[src/rtl/piso_bit_serializer.sv]
// -----------------------------------------------------------------------------
// piso_bit_serializer
//
// Parallel-in / serial-out stage feeding the serial input of the 1010 Moore
// sequence detector. Words of WIDTH bits arrive on a valid/ready handshake.
// They leave one bit per clock, and back-to-back words have no gap between
// them. The first and last bit of every word are flagged so that detector hits
// can be aligned to word boundaries.
//
// Parameters
//   WIDTH      word width in bits (>= 2)
//   MSB_FIRST  1: bit WIDTH-1 leaves first, 0: bit 0 leaves first
//   IDLE_BIT   level on ser_out while no word is being sent
//
// Ports
//   clk         rising-edge clock
//   rst         synchronous, active-high reset
//   load_valid  upstream presents a word on load_data
//   load_data   word to serialize, captured on an accepted transfer
//   load_ready  block accepts a word this cycle (combinational)
//   ser_out     serial bit (registered)
//   bit_valid   ser_out carries a data bit (registered)
//   first_bit   first bit of a word is on ser_out (registered)
//   last_bit    last bit of a word is on ser_out (registered)
// -----------------------------------------------------------------------------
module piso_bit_serializer #(
    parameter int WIDTH     = 8,
    parameter bit MSB_FIRST = 1'b1,
    parameter bit IDLE_BIT  = 1'b0
) (
    input  logic             clk,
    input  logic             rst,
    input  logic             load_valid,
    input  logic [WIDTH-1:0] load_data,
    output logic             load_ready,
    output logic             ser_out,
    output logic             bit_valid,
    output logic             first_bit,
    output logic             last_bit
);

    localparam int              CNT_W    = $clog2(WIDTH);
    localparam logic [CNT_W-1:0] CNT_LAST = CNT_W'(WIDTH - 1);
    localparam logic [CNT_W-1:0] CNT_ONE  = CNT_W'(1);

    typedef enum logic {
        ST_IDLE  = 1'b0,
        ST_SHIFT = 1'b1
    } state_t;

    state_t             state_q, state_d;
    logic [CNT_W-1:0]   cnt_q, cnt_d;
    logic [WIDTH-1:0]   shreg_q, shreg_d;
    logic [WIDTH-1:0]   shreg_adv;
    logic               ser_out_q, ser_out_d;
    logic               bit_valid_q, bit_valid_d;
    logic               first_bit_q, first_bit_d;
    logic               last_bit_q, last_bit_d;
    logic               last_cnt;
    logic               transfer;

    // Bit that is on the wire when a given register image is current.
    function automatic logic head_bit(input logic [WIDTH-1:0] v);
        return MSB_FIRST ? v[WIDTH-1] : v[0];
    endfunction

    // Advance the register by one bit position toward the output end. The
    // departing bit is wrapped into the vacated end instead of a constant; it
    // is never shown again before the word ends, and every register bit then
    // has a consumer.
    generate
        for (genvar gi = 0; gi < WIDTH; gi++) begin : g_adv
            if (MSB_FIRST) begin : g_msb
                assign shreg_adv[gi] = shreg_q[(gi + WIDTH - 1) % WIDTH];
            end else begin : g_lsb
                assign shreg_adv[gi] = shreg_q[(gi + 1) % WIDTH];
            end
        end
    endgenerate

    assign last_cnt = (cnt_q == CNT_LAST);

    // Ready is high in IDLE and during the last bit of a word. It depends only
    // on state and reset, never on load_valid.
    assign load_ready = !rst && ((state_q == ST_IDLE) || last_cnt);
    assign transfer   = load_valid && load_ready;

    always_comb begin
        state_d     = state_q;
        cnt_d       = cnt_q;
        shreg_d     = shreg_q;
        ser_out_d   = ser_out_q;
        bit_valid_d = bit_valid_q;
        first_bit_d = 1'b0;
        last_bit_d  = 1'b0;

        unique case (state_q)
            ST_IDLE: begin
                if (transfer) begin
                    state_d     = ST_SHIFT;
                    cnt_d       = '0;
                    shreg_d     = load_data;
                    ser_out_d   = head_bit(load_data);
                    bit_valid_d = 1'b1;
                    first_bit_d = 1'b1;
                end else begin
                    cnt_d       = '0;
                    ser_out_d   = IDLE_BIT;
                    bit_valid_d = 1'b0;
                end
            end

            ST_SHIFT: begin
                if (last_cnt) begin
                    if (transfer) begin
                        // Reload in the last-bit cycle: the new word's first
                        // bit follows directly, with no idle cycle.
                        state_d     = ST_SHIFT;
                        cnt_d       = '0;
                        shreg_d     = load_data;
                        ser_out_d   = head_bit(load_data);
                        bit_valid_d = 1'b1;
                        first_bit_d = 1'b1;
                    end else begin
                        state_d     = ST_IDLE;
                        cnt_d       = '0;
                        ser_out_d   = IDLE_BIT;
                        bit_valid_d = 1'b0;
                    end
                end else begin
                    cnt_d       = cnt_q + CNT_ONE;
                    shreg_d     = shreg_adv;
                    ser_out_d   = head_bit(shreg_adv);
                    bit_valid_d = 1'b1;
                    // The flag registers alongside the bit it marks.
                    last_bit_d  = ((cnt_q + CNT_ONE) == CNT_LAST);
                end
            end

            default: begin
                state_d     = ST_IDLE;
                cnt_d       = '0;
                ser_out_d   = IDLE_BIT;
                bit_valid_d = 1'b0;
            end
        endcase
    end

    // Reset takes priority over a same-cycle transfer. A word in flight is
    // dropped and its remaining bits are never emitted.
    always_ff @(posedge clk) begin
        if (rst) begin
            state_q     <= ST_IDLE;
            cnt_q       <= '0;
            shreg_q     <= '0;
            ser_out_q   <= IDLE_BIT;
            bit_valid_q <= 1'b0;
            first_bit_q <= 1'b0;
            last_bit_q  <= 1'b0;
        end else begin
            state_q     <= state_d;
            cnt_q       <= cnt_d;
            shreg_q     <= shreg_d;
            ser_out_q   <= ser_out_d;
            bit_valid_q <= bit_valid_d;
            first_bit_q <= first_bit_d;
            last_bit_q  <= last_bit_d;
        end
    end

    assign ser_out   = ser_out_q;
    assign bit_valid = bit_valid_q;
    assign first_bit = first_bit_q;
    assign last_bit  = last_bit_q;

endmodule
[config.mk]
export PLATFORM = ihp-sg13g2
export DESIGN_NAME = piso_bit_serializer
export DESIGN_NICKNAME = d
export VERILOG_FILES = /design/src/rtl/piso_bit_serializer.sv
export SDC_FILE = /design/constraint.sdc
export NUM_CORES = 1
export LEC_CHECK = 0
export ABC_AREA = 1
export BUFFER_PORTS_ARGS = -buffer_cell sg13g2_buf_2
export CAP_MARGIN = 20
export CORE_AREA = 35 35 98 101
export CTS_BUF_LIST = sg13g2_buf_16
export DETAILED_ROUTE_END_ITERATION = 10
export DIE_AREA = 0 0 133 136
export PLACE_DENSITY = 0.6
export SETUP_SLACK_MARGIN = 0.3
export SKIP_LAST_GASP = 1
export SLEW_MARGIN = 30
export SYNTH_ARGS = -nofsm -noshare
export SYNTH_HDL_FRONTEND = slang
export SYNTH_SLANG_ARGS = --single-unit
export TNS_END_PERCENT = 1
[constraint.sdc]
create_clock -name clk -period 1.1 [get_ports clk]
set_clock_uncertainty 0.2 [all_clocks]
set_input_delay 0.055 -clock clk [delete_from_list [all_inputs] [get_ports clk]]
set_output_delay 0.055 -clock clk [all_outputs]
set_load 0.005 [all_outputs]
# Word level (Yosys, flattened, before mapping)
# Cells that the tools add are included.
word_totals:
  register_bits: 15
  latchBits: 0
  ramBits: 0
  romBits: 0
  inputBits: 11
  output_inout_bits: 5
  elab_cells: 28
  n_memories: 0
op_classes:
  n_addsub: 1
  multipliers: 0
  n_div: 0
  order_cmp: 0
  eq_ne: 2
  shifts: 0
  n_mux: 13
  bitwise: 1
  reduce_logical: 5
op_table:
  columns: ["op", "n"]
  rows:
  - ["8-bit two-way mux", 2]
  - ["8-bit one-hot mux with 2 select lines", 1]
  - ["3-bit == test (second input constant)", 2]
  - ["1-bit one-hot mux with 2 select lines", 3]
  - ["3-bit one-hot mux with 2 select lines", 1]
  - ["1-bit two-way mux", 5]
  - ["3-bit by 1-bit adder with 3-bit output (second input constant)", 1]
  - ["3-bit two-way mux", 1]
  - ["3-bit OR reduction", 1]
  - ["1-bit logical AND", 2]
  - ["1-bit zero test", 1]
  - ["1-bit logical OR", 1]
  - ["1-bit NOT", 1]

# Depth between registers and ports, before layout
logic_depth:
  ltp_word: 7
  mapped_depth: 7
  depth_no_buf: 6

# Worst setup path after synthesis
# OpenSTA, ideal clock, no wires.
synth_path:
  kind: "register -> register"
  startpoint: "register cnt_q[0]"
  endpoint: "register shreg_q[4]"
  setup_time_ps: 119
  t_arrival_ps: 690
  t_required_ps: 781
  slack_ps: 91
  stages_incl_launch_ff: 8
  path_buffers: 1
  period_less_slack_ps: 1009
  path_cell_list: "dfrbpq_1 > nand3_1 > nand2_2 > inv_4 > buf_16 > a21oi_2 > nand2_1 > nor2b_2"
synth_between:
  elab_chain_len: 7
synth_lines:
  columns: ["element", "line", "source"]
  rows:
  - ["from (decl)", "52", "logic [CNT_W-1:0] cnt_q, cnt_d;"]
  - ["from (signal assigned)", "162", "cnt_q <= cnt_d;"]
  - ["3-bit == test *", "81", "assign last_cnt = (cnt_q == CNT_LAST);"]
  - ["1-bit logical OR", "85", "assign load_ready = !rst && ((state_q == ST_IDLE) || last_cnt);"]
  - ["1-bit logical AND", "85", null]
  - ["1-bit logical AND", "86", "assign transfer = load_valid && load_ready;"]
  - ["8-bit two-way mux", null, null]
  - ["8-bit two-way mux", "114", "if (last_cnt) begin"]
  - ["8-bit one-hot mux with 2 select lines *", "97", "unique case (state_q)"]
  - ["to (signal assigned)", "163", "shreg_q <= shreg_d;"]
  - ["to (decl)", "53", "logic [WIDTH-1:0] shreg_q, shreg_d;"]
# Every way passes the cells marked *; elsewhere a longest branch is shown, timed or not.
# A chain may end at the register's enable or synchronous reset.

# Worst setup path in the final report
layout_path:
  startpoint: "register cnt_q[0]"
  endpoint: "output port load_ready"
layout_between:
  elab_chain_len: 3
layout_lines:
  columns: ["element", "line", "source"]
  rows:
  - ["3-bit == test", "81", null]
  - ["1-bit logical OR", "85", null]
  - ["1-bit logical AND", "85", null]
  - ["to (decl)", "35", "output logic load_ready,"]
# No other way between the ends.

==> results.json <==
{
  "end_kind": "output pin",
  "grt-ovfl-total": 0,
  "clock_latency_ns": 0.13,
  "p_switching_uw": 289.0,
  "slew_viol_final": 0,
  "area.growth.synth_to_final_pct": 38.93,
  "fin_cells": 140,
  "ys.flop_type": "dfrbpq_1",
  "comb_power_share_pct": 7.9,
  "period_needed_ns": 1.014,
  "peakVddDrop_uv": 4243,
  "port-buffer-count": 15,
  "crit_type": "register to output pin",
  "violations": "hold timing",
  "ios": 16,
  "drtPass1Iterations": 4,
  "design.core.area_um2": 3803,
  "drv_fanout": 0,
  "setup_viol": 0,
  "htreeDepth": 2,
  "fillers": 228,
  "worstMarginPinSlew_ns": 0.1411,
  "grtUsageTotal_pct": 2.147,
  "yosysSeqAreaShare_pct": 50.37,
  "status": "complete, but fails checks",
  "viasPerCell": 4.800,
  "maxCapViolations": 0,
  "path_cells": "nand3_1 > nand2_2 > inv_4 > buf_16 > nor2_2 > buf_2",
  "hold_ws_ns": -0.07838,
  "synthCells": 94,
  "hold_class": "primary input to register",
  "seqPwrFrac_pct": 43.5,
  "netlist_top_cells_count": "inv_1, dfrbpq_1, nand2_1",
  "fin_tns_setup_ns": 0,
  "synthDistinctLibCells": 20,
  "synth_simple_gate_area_share_pct": 27.24,
  "antenna_found_initial": 0,
  "slew-limit-headroom_pct": 94.37,
  "final_core_util_pct": 53.29,
  "synth.avg_cell_area_um2": 15.52,
  "synth_top_area_share_pct": 50.37,
  "cts_sinks": 15,
  "totalWireLength_mm": 2.680,
  "grt_max_degree": 9,
  "synthTopCellsByArea": "dfrbpq_1, nand2_1, inv_1, nand4_1, a21oi_2",
  "diodes": 0,
  "n_tap_cell": 0,
  "drc": 0,
  "critical_path_arrival_ns": 0.76,
  "fin_crit_sh_pct": 92.19,
  "synth-seq-cells": 15,
  "yosys-mux-area-fraction_pct": 0,
  "cts_tree": "built",
  "yosysTopAreaCell": "dfrbpq_1",
  "die_w_um": 133,
  "critPathTopFamily": "simple AND/OR/NAND/NOR gates",
  "yosysMostFrequentCell": "inv_1",
  "cts-root-buf": "buf_16",
  "slowest_stage": "dfrbpq_2",
  "rsz0062_at_grt": "yes",
  "worstPathMaxFanout": 7,
  "vias": 672,
  "synth_compound_area_share_pct": 7.958,
  "cts_made_buffers": 5,
  "die_area_um2": 18090,
  "worst-endpoint-required_ns": 0.84,
  "clkTransAtPathRegs_ns": 0.02,
  "clock_power_share_pct": 48.5,
  "multi_input_area_um2": 524.4,
  "routabilityCongestion": 0.4830,
  "start_util_pct": 38.36,
  "seqCellArea_um2": 740.3,
  "first_global_vias": 700,
  "worst-path-buf-inv": 3,
  "synth_xor_area_share_pct": 0,
  "cpPeakStageDelay_ns": 0.18,
  "dp_cells": 126,
  "finalHoldViolations": 8,
  "wire_per_inst_um": 19.14,
  "leakagePower_nw": 123.4,
  "cts_buffer_depth": 2,
  "finalNetCount": 150,
  "place_hpwl_mm": 2.092,
  "internal-power_mw": 1.523,
  "syn_area_um2": 1459,
  "drive_gt1_share_pct": 28.57,
  "die_h_um": 136,
  "p_sw_share_pct": 15.95,
  "synth_comb_area_leader": "simple AND/OR/NAND/NOR gates",
  "drt_iter0_drc": 25,
  "power_density_nw_per_um2": 894.0,
  "fp-row-count": 16,
  "grt_first_pass_wirelength_mm": 4.132,
  "yosys_warnings": 1,
  "start_kind": "register",
  "ant_nets": 0,
  "max_freq_mhz": 986.1
}
-- registers in the layout (all words and copies together), names as in the netlist --
register   count
bit_valid      1
cnt_q          3
first_bit      1
last_bit       1
ser_out        1
shreg_q        8
-- cell type report --
class / instances / share of cell area, %
Multi-Input combinational cell: 54 / 25.87
Inverter: 19 / 5.372
Clock inverter: 3 / 0.8057
Sequential cell: 15 / 36.53
Tie cell: 15 / 5.372
Clock buffer: 5 / 11.19
Timing Repair Buffer: 29 / 14.86
-- layout by cell type (no fill, tap or decap) --
cell type	instances
nand2_1	13
buf_8	1
a21oi_1	2
nand2_2	4
dfrbpq_2	3
nor2b_2	1
buf_16	6
buf_4	1
nor2_2	1
nor2b_1	6
nand2b_1	2
inv_4	1
a21oi_2	6
a22oi_1	1
buf_2	16
nor2_1	3
dfrbpq_1	12
tiehi	15
nand3_1	3
nor3_1	3
buf_1	10
nand4_1	9
inv_1	21
-- cell families after synthesis --
family	after synthesis
other cells	1
simple gates	45
flops	15
buf+inv	24
compound gates	9
-- worst reg2reg max path, delay by kind of cell, from the launching register on --
family / cells / stage delay (ns)
AND/OR/NAND/NOR: 4 / 0.32
buffers and inverters: 2 / 0.14
AO/OA/AOI/OAI: 1 / 0.06
flip-flops: 1 / 0.18
-- path summary, 6_finish.rpt --
path | cells after the start | slack, ns | startpoint | end
worst max-delay path | 6 | 0.09 | cnt_q[0] | load_ready
worst min-delay path | 3 | -0.08 | load_data[7] | ser_out
worst max register to register | 7 | 0.09 | cnt_q[0] | shreg_q[5]
worst min register to register | 2 | 0.12 | shreg_q[7] | shreg_q[7]
-- routing by layer --
layer   up-vias  global-route usage (%)  wire length, um
Metal1      387                       -                -
Metal5        -                       0                0
Metal2      279                   4.944             1354
Metal3        6                   3.772             1306
Metal4        0                       0               20
-- metrics by stage --
stage	power (mW)	instance area [um2]	setup slack [ns]	hold slack [ns]
after floorplan	0.8897	1566	0.1109	-0.02488
after global placement	0.9254	1700	0.05070	0.05147
after detailed placement	0.9264	1700	0.03585	0.06076
after CTS	1.824	1987	0.07690	-0.07936
after global routing	1.869	2027	0.004952	-0.06528
final	1.812	2027	0.08591	-0.07838
-- repair_timing --
| action | CTS | global route |
|---|---|---|
| setup buffers | 5 | 1 |
| gates resized for setup | 3 | 4 |
| hold endpoints to repair | 8 | 6 |
| endpoints found under the setup margin | 16 | 16 |
| pin swaps | 1 | 1 |
-- power groups by stage --
| stage | sequential, mW | clock [mW] | combinational, mW |
|---|---|---|---|
| final | 0.789 | 0.879 | 0.144 |
| after global routing | 0.791 | 0.919 | 0.158 |
| after CTS | 0.789 | 0.898 | 0.137 |
| after detailed placement | 0.794 | 0 | 0.132 |
| after global placement | 0.794 | 0 | 0.132 |
| after floorplan | 0.792 | 0 | 0.0972 |
No activity file was read; power rests on OpenSTA's default activity.
